--- config.mk ---
export PLATFORM = ihp-sg13g2
export DESIGN_NAME = circuit_evaluator
export DESIGN_NICKNAME = d
export VERILOG_FILES = /design/src/rtl/circuit_eval_pkg.sv /design/src/rtl/sync_2ff.sv /design/src/rtl/circuit_evaluator.sv
export SDC_FILE = /design/constraint.sdc
export NUM_CORES = 1
export LEC_CHECK = 0
export ABC_AREA = 1
export BUFFER_PORTS_ARGS = -buffer_cell sg13g2_buf_4
export CELL_PAD_IN_SITES_DETAIL_PLACEMENT = 1
export CELL_PAD_IN_SITES_GLOBAL_PLACEMENT = 2
export CORE_ASPECT_RATIO = 1.25
export CORE_MARGIN = 20
export CORE_UTILIZATION = 34
export DETAILED_ROUTE_END_ITERATION = 10
export GPL_TIMING_DRIVEN = 1
export PLACE_DENSITY_LB_ADDON = 0.1
export SLEW_MARGIN = 40
export SYNTH_ARGS = -nofsm -noshare
export SYNTH_HDL_FRONTEND = slang
export SYNTH_SLANG_ARGS = --single-unit
--- constraint.sdc ---
create_clock -name clk -period 2 [get_ports clk]
set_input_delay 0.3 -clock clk [delete_from_list [all_inputs] [get_ports clk]]
set_output_delay 0.3 -clock clk [all_outputs]
set_load 0.05 [all_outputs]
--- src/rtl/circuit_eval_pkg.sv ---
// Shared types and constants for the circuit_evaluator stimulus/capture stage.
package circuit_eval_pkg;

  typedef enum logic [1:0] {
    IDLE,
    SETTLE,
    SAMPLE,
    DONE
  } state_t;

  localparam int NUM_VECTORS = 16;
  localparam int STIM_W      = 4;

endpackage

--- src/rtl/sync_2ff.sv ---
// Two-flop synchronizer for a single asynchronous bit, async reset to 0.
module sync_2ff (
  input  logic clk,
  input  logic rst,
  input  logic d,
  output logic q
);

  logic meta;

  always_ff @(posedge clk or posedge rst) begin
    if (rst) begin
      meta <= 1'b0;
      q    <= 1'b0;
    end else begin
      meta <= d;
      q    <= meta;
    end
  end

endmodule

--- src/rtl/circuit_evaluator.sv ---
// Sweeps a 4-input gate network through all 16 vectors and captures its truth table
// and per-vector instability. Optional toggle counter: CIRCUIT_EVAL_TOGGLE_COUNT_EN.
//
// state  | meaning
// IDLE   | waiting for start, results held
// SETTLE | stim applied, waiting SETTLE_CYCLES for network and synchronizer
// SAMPLE | SAMPLES cycles of capture for the current vector
// DONE   | one-cycle done pulse, results valid
module circuit_evaluator
  import circuit_eval_pkg::*;
#(
  parameter int SETTLE_CYCLES = 16,
  parameter int SAMPLES       = 8
) (
  input  logic                   clk,
  input  logic                   rst,
  input  logic                   start,
  input  logic                   dut_out,
  output logic                   busy,
  output logic                   done,
  output logic [STIM_W-1:0]      stim,
  output logic [NUM_VECTORS-1:0] truth_table,
  output logic [NUM_VECTORS-1:0] unstable
`ifdef CIRCUIT_EVAL_TOGGLE_COUNT_EN
  ,
  output logic [15:0]            toggles
`endif
);

  localparam int CNT_MAX = (SETTLE_CYCLES > SAMPLES) ? SETTLE_CYCLES : SAMPLES;
  localparam int CNT_W   = $clog2(CNT_MAX + 1);
  localparam logic [CNT_W-1:0]  SETTLE_LAST = CNT_W'(SETTLE_CYCLES - 1);
  localparam logic [CNT_W-1:0]  SAMPLE_LAST = CNT_W'(SAMPLES - 1);
  localparam logic [STIM_W-1:0] VEC_LAST    = STIM_W'(NUM_VECTORS - 1);

  state_t                 state;
  logic [CNT_W-1:0]       cnt;
  logic [STIM_W-1:0]      vec;
  logic [NUM_VECTORS-1:0] shadow_tt, shadow_un;
  logic [NUM_VECTORS-1:0] tt_next, un_next;
  logic                   ref_val;
  logic                   out_s;

  sync_2ff u_sync (
    .clk (clk),
    .rst (rst),
    .d   (dut_out),
    .q   (out_s)
  );

  // Next shadow values include the current sample, so results can be published
  // on the same edge that enters DONE.
  always_comb begin
    tt_next = shadow_tt;
    un_next = shadow_un;
    if (state == SAMPLE) begin
      if (cnt == '0) tt_next[vec] = out_s;
      else if (out_s != ref_val) un_next[vec] = 1'b1;
    end
  end

`ifdef CIRCUIT_EVAL_TOGGLE_COUNT_EN
  logic [15:0] tog_cnt, tog_next;
  logic        out_prev;

  always_comb begin
    tog_next = tog_cnt;
    if ((state == SETTLE || state == SAMPLE) && out_s != out_prev && tog_cnt != 16'hFFFF)
      tog_next = tog_cnt + 16'd1;
  end

  always_ff @(posedge clk or posedge rst) begin
    if (rst) begin
      tog_cnt  <= '0;
      out_prev <= 1'b0;
      toggles  <= '0;
    end else begin
      out_prev <= out_s;
      if (state == IDLE) begin
        if (start) tog_cnt <= '0;
      end else begin
        tog_cnt <= tog_next;
      end
      if (state == SAMPLE && cnt == SAMPLE_LAST && vec == VEC_LAST) toggles <= tog_next;
    end
  end
`endif

  always_ff @(posedge clk or posedge rst) begin
    if (rst) begin
      state       <= IDLE;
      cnt         <= '0;
      vec         <= '0;
      stim        <= '0;
      busy        <= 1'b0;
      done        <= 1'b0;
      ref_val     <= 1'b0;
      shadow_tt   <= '0;
      shadow_un   <= '0;
      truth_table <= '0;
      unstable    <= '0;
    end else begin
      done <= 1'b0;
      case (state)
        IDLE: begin
          if (start) begin
            vec       <= '0;
            stim      <= '0;
            cnt       <= '0;
            shadow_tt <= '0;
            shadow_un <= '0;
            busy      <= 1'b1;
            state     <= SETTLE;
          end
        end
        SETTLE: begin
          if (cnt == SETTLE_LAST) begin
            cnt   <= '0;
            state <= SAMPLE;
          end else begin
            cnt <= cnt + CNT_W'(1);
          end
        end
        SAMPLE: begin
          shadow_tt <= tt_next;
          shadow_un <= un_next;
          if (cnt == '0) ref_val <= out_s;
          if (cnt == SAMPLE_LAST) begin
            cnt <= '0;
            if (vec == VEC_LAST) begin
              truth_table <= tt_next;
              unstable    <= un_next;
              busy        <= 1'b0;
              done        <= 1'b1;
              state       <= DONE;
            end else begin
              vec   <= vec + STIM_W'(1);
              stim  <= vec + STIM_W'(1);
              state <= SETTLE;
            end
          end else begin
            cnt <= cnt + CNT_W'(1);
          end
        end
        DONE: state <= IDLE;
        default: state <= IDLE;
      endcase
    end
  end

endmodule
# ---- After elaboration in Yosys (flattened, before gate mapping)
# Cells that the tools add are included.
dict set report classes {
  order_cmp 2
  n_reduce_logical 12
  muxes 29
  bitwise_logic 1
  add_sub_neg 2
  eq_ne 12
}
# op count
set ops {}
lappend ops {{two-way mux 16 bit} 4}
lappend ops {{one-hot mux 16 bit (2 select lines)} 2}
lappend ops {{bitwise mux 16 bit} 1}
lappend ops {{OR 16 bit} 1}
lappend ops {{two-way mux 5 bit} 3}
lappend ops {{one-hot mux 5 bit (3 select lines)} 1}
lappend ops {{two-way mux 4 bit} 3}
lappend ops {{two-way mux 2 bit} 4}
lappend ops {{one-hot mux 2 bit (4 select lines)} 1}
lappend ops {{one-hot mux 4 bit (2 select lines)} 1}
lappend ops {{AND reduction 4 bit} 2}
lappend ops {{two-way mux 1 bit} 7}
lappend ops {{inequality test 2 bit (second input constant)} 3}
lappend ops {{AND reduction 2 bit} 3}
lappend ops {{AND reduction 3 bit} 2}
lappend ops {{adder 5 x 1 -> 5 bit (second input constant)} 1}
lappend ops {{equality test 5 x 3 -> 1 bit (second input constant)} 1}
lappend ops {{equality test 5 x 4 -> 1 bit (second input constant)} 1}
lappend ops {{zero test 5 bit} 1}
lappend ops {{less-than comparator 4 x 5 -> 1 bit (second input constant)} 1}
lappend ops {{adder 4 x 1 -> 4 bit (second input constant)} 1}
lappend ops {{demux 1 bit (select 4 bit)} 1}
lappend ops {{equality test 2 bit (second input constant)} 2}
lappend ops {{equality test 4 bit (second input constant)} 1}
lappend ops {{9 further kinds} 10}
dict set report word_totals {
  register_bits 80
  output_inout_bits 38
  wordCells 70
  inputBits 4
}

# ---- Logic depth before layout (Yosys ltp)
# Gate-level depths: netlist (run 1).
dict set report logic_depth {
  word_depth 8
  mapped_depth 8
  mapped_depth_nobuf 7
}

# ---- Modules after synthesis
# A second synthesis (run 1) with hierarchy kept.
dict set report hier_totals {
  hier_cells 487
  area_unflattened_um2 7132.4
}
# mod cells_per_inst seq_area_each_um2 area_per_inst_um2 n_inst
set by_module_without_submodules {}
lappend by_module_without_submodules {circuit_evaluator 484 3821.1 7027.2 1}
lappend by_module_without_submodules {sync_2ff 3 98.0 105.2 1}

# ---- Worst setup path after synthesis (run 1)
# OpenSTA, ideal clock, no wires.
dict set report synth_path {
  kind {reg2reg}
  startpoint {register vec[2]}
  endpoint {register truth_table[0]}
  path_slack_ns 0.751
  n_path_buf 1
  setup_time_ns 0.118
  arrival_ns 1.132
  period_less_slack_ns 1.249
  path_stages_with_launch 8
  t_required_ns 1.882
  cell_sequence {dfrbpq_1 -> nand2_1 -> nor2_2 -> nand2_2 -> nor2_2 -> buf_2 -> nand3_1 -> nand2_1}
}
dict set report synth_via {
  elab_chain_len 6
  word_cells_on_any_way 9
  cone_classes {2 x order compare; 1 x eq/ne; 4 x mux; 2 x reduce/logical}
}
# element line
set synth_rtl {}
lappend synth_rtl {{from (decl)} circuit_evaluator.sv:38} ;# logic [STIM_W-1:0] vec;
lappend synth_rtl {{from (signal assigned)} circuit_evaluator.sv:137} ;# vec <= vec + STIM_W'(1);
lappend synth_rtl {{less-than comparator 4 x 5 -> 1 bit (not written as such) / >= comparator 4 x 1 -> 1 bit (equally long branches)} circuit_evaluator.sv:57} ;# if (cnt == '0) tt_next[vec] = out_s;
lappend synth_rtl {{logical AND 1 bit (not written as such)} circuit_evaluator.sv:57}
lappend synth_rtl {{two-way mux 1 bit (not written as such)} circuit_evaluator.sv:57}
lappend synth_rtl {{demux 1 bit (select 4 bit)} circuit_evaluator.sv:57}
lappend synth_rtl {{bitwise mux 16 bit} circuit_evaluator.sv:57}
lappend synth_rtl {{two-way mux 16 bit} circuit_evaluator.sv:57}
lappend synth_rtl {{to (signal assigned)} circuit_evaluator.sv:131} ;# truth_table <= tt_next;
lappend synth_rtl {{to (decl)} circuit_evaluator.sv:22} ;# output logic [NUM_VECTORS-1:0] truth_table,
# Parallel ways exist; a longest one is shown, timed or not.
# A chain may end at the register's enable or synchronous reset.

# ---- Final worst setup path (run 1)
dict set report layout_path {
  startpoint {register vec[2]}
  endpoint {register truth_table[12]}
}
# Same word-level chain as after synthesis.

==> results of run 1 <==
[stage by stage]
| stage | hold WS [ns] | worst slack (ns) | cells |
|---|---|---|---|
| 3_3_place_gp | 0.1860 | 0.5159 | 553 |
| 4_1_cts | 0.08508 | 0.4556 | 570 |
| 2_1_floorplan | 0.1836 | 0.1042 | 482 |
| 6_report | 0.09653 | 0.5082 | 570 |
| 3_5_place_dp | 0.1848 | 0.4692 | 553 |
| 5_1_grt | 0.08080 | 0.3368 | 570 |
[layout by cell type, fill, tap and decap left out]
cell type  count
nor3_1         2
a21oi_1       23
nand2b_1      18
nand4_1        2
buf_2          1
buf_1         48
dfrbpq_1      80
nand2_1      174
xnor2_1        2
nand3_1       70
buf_8          1
inv_1         33
nand2_2        3
xor2_1         1
buf_4         42
nor2b_1       17
nor2_1        27
o21ai_1        6
nand3b_1       1
inv_2          1
buf_16        16
nor2_2         2
[worst max-delay path: stages, from the launching register on]
cell and delay, ns:
dfrbpq_1 0.23, nand2_1 0.18, nor2_2 0.14, nand2_2 0.13
nor2_2 0.19, buf_2 0.19, buf_1 0.17, nand3_1 0.11
nand2_1 0.04
[flip-flops by register name, indices dropped and copies added (netlist names)]
signal       flops
unstable        16
vec              4
u_sync.meta      1
u_sync.q         1
state            2
shadow_un       16
busy             1
ref_val          1
done             1
shadow_tt       16
truth_table     16
cnt              5
[how the worst min path moves through the flow]
| stage | from | end | slack (ns) |
|---|---|---|---|
| floorplan | u_sync.meta$_DFF_PP0_ | u_sync.q$_DFF_PP0_ | 0.18 |
| global placement | u_sync.meta$_DFF_PP0_ | u_sync.q$_DFF_PP0_ | 0.19 |
| detailed placement | u_sync.meta$_DFF_PP0_ | u_sync.q$_DFF_PP0_ | 0.18 |
| CTS | dut_out | u_sync.meta$_DFF_PP0_ | 0.09 |
| global route | dut_out | u_sync.meta$_DFF_PP0_ | 0.08 |
| finish | dut_out | u_sync.meta$_DFF_PP0_ | 0.1 |
[layout make-up]
cell class                      count  area [sq um]
Fill cell                        1408         11290
Sequential cell                    80          3919
Multi-Input combinational cell    348          2825
Timing Repair Buffer               91         967.1
Clock buffer                       17         749.3
Inverter                           34         186.9
[logic make-up (layout without fill, tap and decap cells)]
group / count (synthesis) / after routing
xor gates and xnor gates: 3 / 3
DFF: 80 / 80
and+or+nand+nor: 316 / 316
buffers and inverters: 54 / 142
AOI/OAI and AO/OA: 29 / 29
[routing by layer]
layer / share of wire / wire length [microns]
Metal3: 0.41 / 5997
Metal4: 0.0086 / 126
Metal5: 0 / 0
Metal2: 0.58 / 8577
[power groups by stage]
stage / logic (uW) / registers (uW) / clock network (uW)
detailed placement: 47.2 / 2130 / 0
global placement: 46.6 / 2130 / 0
finish: 45.9 / 2120 / 1710
floorplan: 24.5 / 2140 / 0
CTS: 47.5 / 2120 / 1750
global route: 51.8 / 2110 / 1810
==> reports/metrics.yaml, run 1 <==
status: "complete, but fails checks"
violations: "max-fanout violations"
ctsHoldBuffers: 0
synthFlopType: "dfrbpq_1"
start_util: 0.3555
internal-power_uw: 3322
detailed_place_hpwl_microns: 11470
use_metal2: 0.1629
ys_warn_count: 1
synth.most_common_cell: "nand2_1"
fmax_mhz: 670.3
synth_compound_area_frac: 0.03712
clock-root-buffer: "buf_8"
wire_per_inst_microns: 25.79
gp_congestion: 0.4906
vias: 3259
firstDrtPassIters: 4
htreeDepth: 4
area_growth_pct: 22.02
drive_gt1_frac: 0.1158
netlist_area_sq_mm: 0.007087
synth_seq_cells: 80
setup.worst_path.end: "truth_table[12]$_DFFE_PP0P_"
fin_tns_setup_ns: 0
overflow: 0
drv_fanout: 1
cts_setup_buffers: 0
setup_viol: 0
grt_pass1_wl_microns: 23230
p_seq_frac: 0.546
globalRouteTotalUtil: 0.06128
finalMaxSlewViolations: 0
placed_area_sq_mm: 0.007898
post_synth_and_or_nand_nor_area_fraction: 0.3554
worstReg2RegEnd: "truth_table[12]$_DFFE_PP0P_"
timing.final.crit_share: 0.7459
grt.busiest_layer: "Metal2"
synth.area.top_cells: "dfrbpq_1 55%, nand2_1 18%, nand3_1 9.0%"
synth_fp_nets: 486
rows: 41
drt-vias-per-instance: 5.718
worstSetupPathType: "reg -> reg"
avgSynthCellArea_sq_um: 14.70
cts_buffers: 17
fin_nets: 576
synth_top_cell_area_share: 0.5530
p_switching_uw: 549.9
tightest_slew_ns: 0.3849
grt_pass1_vias: 3517
tritoncts: "done"
final_hold_viol_count: 0
ys_types: 19
drtIter0Drc: 110
grt_max_degree: 17
ios: 42
diodes: 0
cts.repair.resized: 0
crit_arrival_ns: 1.67
cp-startpoint: "vec[2]$_DFFE_PP0P_"
clk_pin_slew_ns: 0.03
r2r_cells: 8
clock-sinks: 80
synth_xor_area_frac: 0.006144
clkPwrFrac: 0.442
coreArea_sq_mm: 0.01994
cp-end-kind: "flop"
antenna_found_initial: 0
slew_headroom: 0.8465
comb_power_share: 0.012
timing.rr.start: "vec[2]$_DFFE_PP0P_"
ant_nets: 0
rrSetupSlack_ns: 0.51
hold_class: "in -> reg"
swShare: 0.1420
use_metal4: 0
dieWidth_microns: 169.1
route.detailed.drc: 0
final_cell_area_sq_mm: 0.008647
irDropWorstVdd_mv: 18.96
hold_depth: 1
cap_violations: 0
worstPathRequired_ns: 2.18
critPathLaunchType: "flop"
path_max_fanout: 8
synth-seq-area-share: 0.5530
utilization: 0.4337
power.total_uw: 3873
fin_crit_ns: 1.492
rsz0062_at_grt: "false"
io_buffer_count: 41
clk_latency_ns: 0.30
chipHeight_microns: 201.4
yosysTopAreaCell: "dfrbpq_1"
muxShareOfSynthArea: 0
synth_comb_area_leader: "simple AND/OR/NAND/NOR gates"
synth.top_cells.by_count: "174 x nand2_1, 80 x dfrbpq_1, 70 x nand3_1, 33 x inv_1, 27 x nor2_1"
dieArea_sq_mm: 0.03407
power_density_mw_per_mm2: 447.8
postSynthCellCount: 482
clockBufferDepth: 2
nWellTaps: 0
wl_microns: 14700
grt_util_metal3: 0.09139
worst_clock_skew_ns: 0.008934
leakagePower_uw: 0.7044
Power figures use the tool's default switching activity.
==> run 2: changes to the inputs <==
- CORE_UTILIZATION: 34 -> 38
- clock period: 2 -> 1.4 ns (I/O delays scaled with it)
==> run 2 against run 1 <==
  * Global-route usage grew 0.57 points
  * Combinational power is 53% higher
  * Highest routed layer unchanged
  * Clock skew fell by 0.0028 ns
  * Cell count rose by 1.8%
  * Utilization is 5.5 points higher
  * Clock power rose by 43%
  * The flow still finishes with violations (max-fanout violations)
==> reports/metrics.yaml, run 2 (synthesis gave the netlist of run 1 again) <==
violations: "max-fanout violations"
fin_tns_setup_ns: 0
irDropWorstVdd_mv: 9.742
rows: 39
globalRouteTotalUtil: 0.06698
p_switching_uw: 785.4
final_common_cell: "nand2_1"
io_buffer_count: 41
grt_pass1_wl_microns: 23580
clock-root-buffer: "buf_8"
timing.rr.start: "vec[2]$_DFFE_PP0P_"
power_density_mw_per_mm2: 630.4
diodes: 0
area_growth_pct: 23.91
gp_congestion: 0.4868
internal-power_uw: 4750
path_max_fanout: 8
cp-startpoint: "vec[2]$_DFFE_PP0P_"
status: "complete, but fails checks"
final_hold_viol_count: 0
clock-sinks: 80
timing.final.crit_share: 0.9148
hold_class: "in -> async"
ant_nets: 0
rsz0062_at_grt: "false"
cts_setup_buffers: 0
cap_violations: 0
grt_pass1_vias: 3658
grt_max_degree: 17
nWellTaps: 0
utilization: 0.4886
crit_arrival_ns: 1.46
fin_nets: 586
cts_buffers: 17
multi_input_area_sq_mm: 0.002825
wl_microns: 14620
clockBufferDepth: 2
wl_metal3_microns: 5965
wire_per_inst_microns: 25.20
firstDrtPassIters: 4
slew_headroom: 0.9041
leakagePower_uw: 0.5770
worstSetupPathType: "reg -> reg"
worst_clock_skew_ns: 0.006112
vias: 3340
seq_area_sq_mm: 0.003919
p_seq_frac: 0.546
worstPathRequired_ns: 1.58
wl_metal2_microns: 8519
final_cell_mix: "174 x nand2_1, 80 x dfrbpq_1, 70 x nand3_1"
clkPwrFrac: 0.441
setup.worst_path.end: "unstable[15]$_DFFE_PP0P_"
clk_latency_ns: 0.30
layout.cells.non_filler: 580
finalMaxSlewViolations: 0
ios: 42
setup_viol: 0
drv_fanout: 1
chipHeight_microns: 192.7
nFillCells: 1235
rrSetupSlack_ns: 0.12
comb_power_share: 0.013
route.detailed.drc: 0
drt-vias-per-instance: 5.759
coreArea_sq_mm: 0.01797
worstReg2RegEnd: "unstable[15]$_DFFE_PP0P_"
antenna_found_initial: 0
detailed_place_hpwl_microns: 11570
critPathLaunchType: "flop"
drtIter0Drc: 147
overflow: 0
r2r_cells: 8
top_layer: "Metal4"
htreeDepth: 4
start_util: 0.3943
clk_pin_slew_ns: 0.03
wl_metal4_microns: 132
place_inst: 562
drive_gt1_frac: 0.1345
tightest_slew_ns: 0.2406
fmax_mhz: 780.8
dieWidth_microns: 162.1
dieArea_sq_mm: 0.03124
tritoncts: "done"
swShare: 0.1419
fin_crit_ns: 1.281
cp-end-kind: "flop"
run 2: changes by cell type in the layout (fill, tap and decap cells not counted):
cell / before / now
buf_2: 1 / 8
buf_4: 42 / 45
buf_1: 48 / 46
buf_8: 1 / 2
dlygate4sd3_1: 0 / 1
inv_1: 33 / 32
inv_2: 1 / 2
run 2: final cells by class:
cell class | count | share of cell area
Clock buffer | 17 | 0.08533
Multi-Input combinational cell | 348 | 0.3217
Sequential cell | 80 | 0.4463
Timing Repair Buffer | 101 | 0.1252
Inverter | 34 | 0.02149
run 2: worst min-delay path by stage:
stage                               start                          end  cells after the start
detailed placement  u_sync.meta$_DFF_PP0_           u_sync.q$_DFF_PP0_                      0
floorplan           u_sync.meta$_DFF_PP0_           u_sync.q$_DFF_PP0_                      0
global route                          rst  truth_table[13]$_DFFE_PP0P_                      2
CTS                                   rst  truth_table[13]$_DFFE_PP0P_                      2
global placement    u_sync.meta$_DFF_PP0_           u_sync.q$_DFF_PP0_                      0
finish                                rst  truth_table[13]$_DFFE_PP0P_                      2
run 2: power groups by stage:
stage / clock network (uW) / logic (uW) / registers (uW)
after floorplan: 0 / 35.2 / 3050
after global routing: 2570 / 78.2 / 3020
after detailed placement: 0 / 69.2 / 3050
after global placement: 0 / 68.1 / 3050
final: 2440 / 70.2 / 3020
after CTS: 2490 / 71.4 / 3020
run 2: repair_timing:
action	CTS	global route
endpoints found under the hold margin	1	0
resized for setup	0	3
endpoints found under the setup margin	0	8
hold buffers	1	0
run 2: layer usage:
| layer | up-vias | track usage |
|---|---|---|
| Metal1 | 1789 | - |
| Metal5 | - | 0 |
| Metal4 | 0 | 0 |
| Metal3 | 21 | 0.09880 |
| Metal2 | 1530 | 0.1792 |
run 2: worst max-delay path: stages (launching register included):
cell      delay [ns]
dfrbpq_1        0.25
nand2_1         0.11
nor2_2          0.16
nand2_2         0.09
nor2_2          0.12
buf_2           0.17
buf_2           0.14
nand2_1         0.08
nand2_1         0.04
run 2: metrics by stage:
stage          setup slack (ns)  hold WS (ns)  total power, uW  area (sq um)
6_report                 0.1192        0.1557             5536          8782
5_1_grt                 0.02262        0.1495             5665          8782
4_1_cts                 0.07990        0.1474             5583          8776
3_5_place_dp             0.1091        0.1891             3117          8011
3_3_place_gp             0.1299        0.1862             3116          8011
2_1_floorplan            0.1506        0.1836             3084          7089
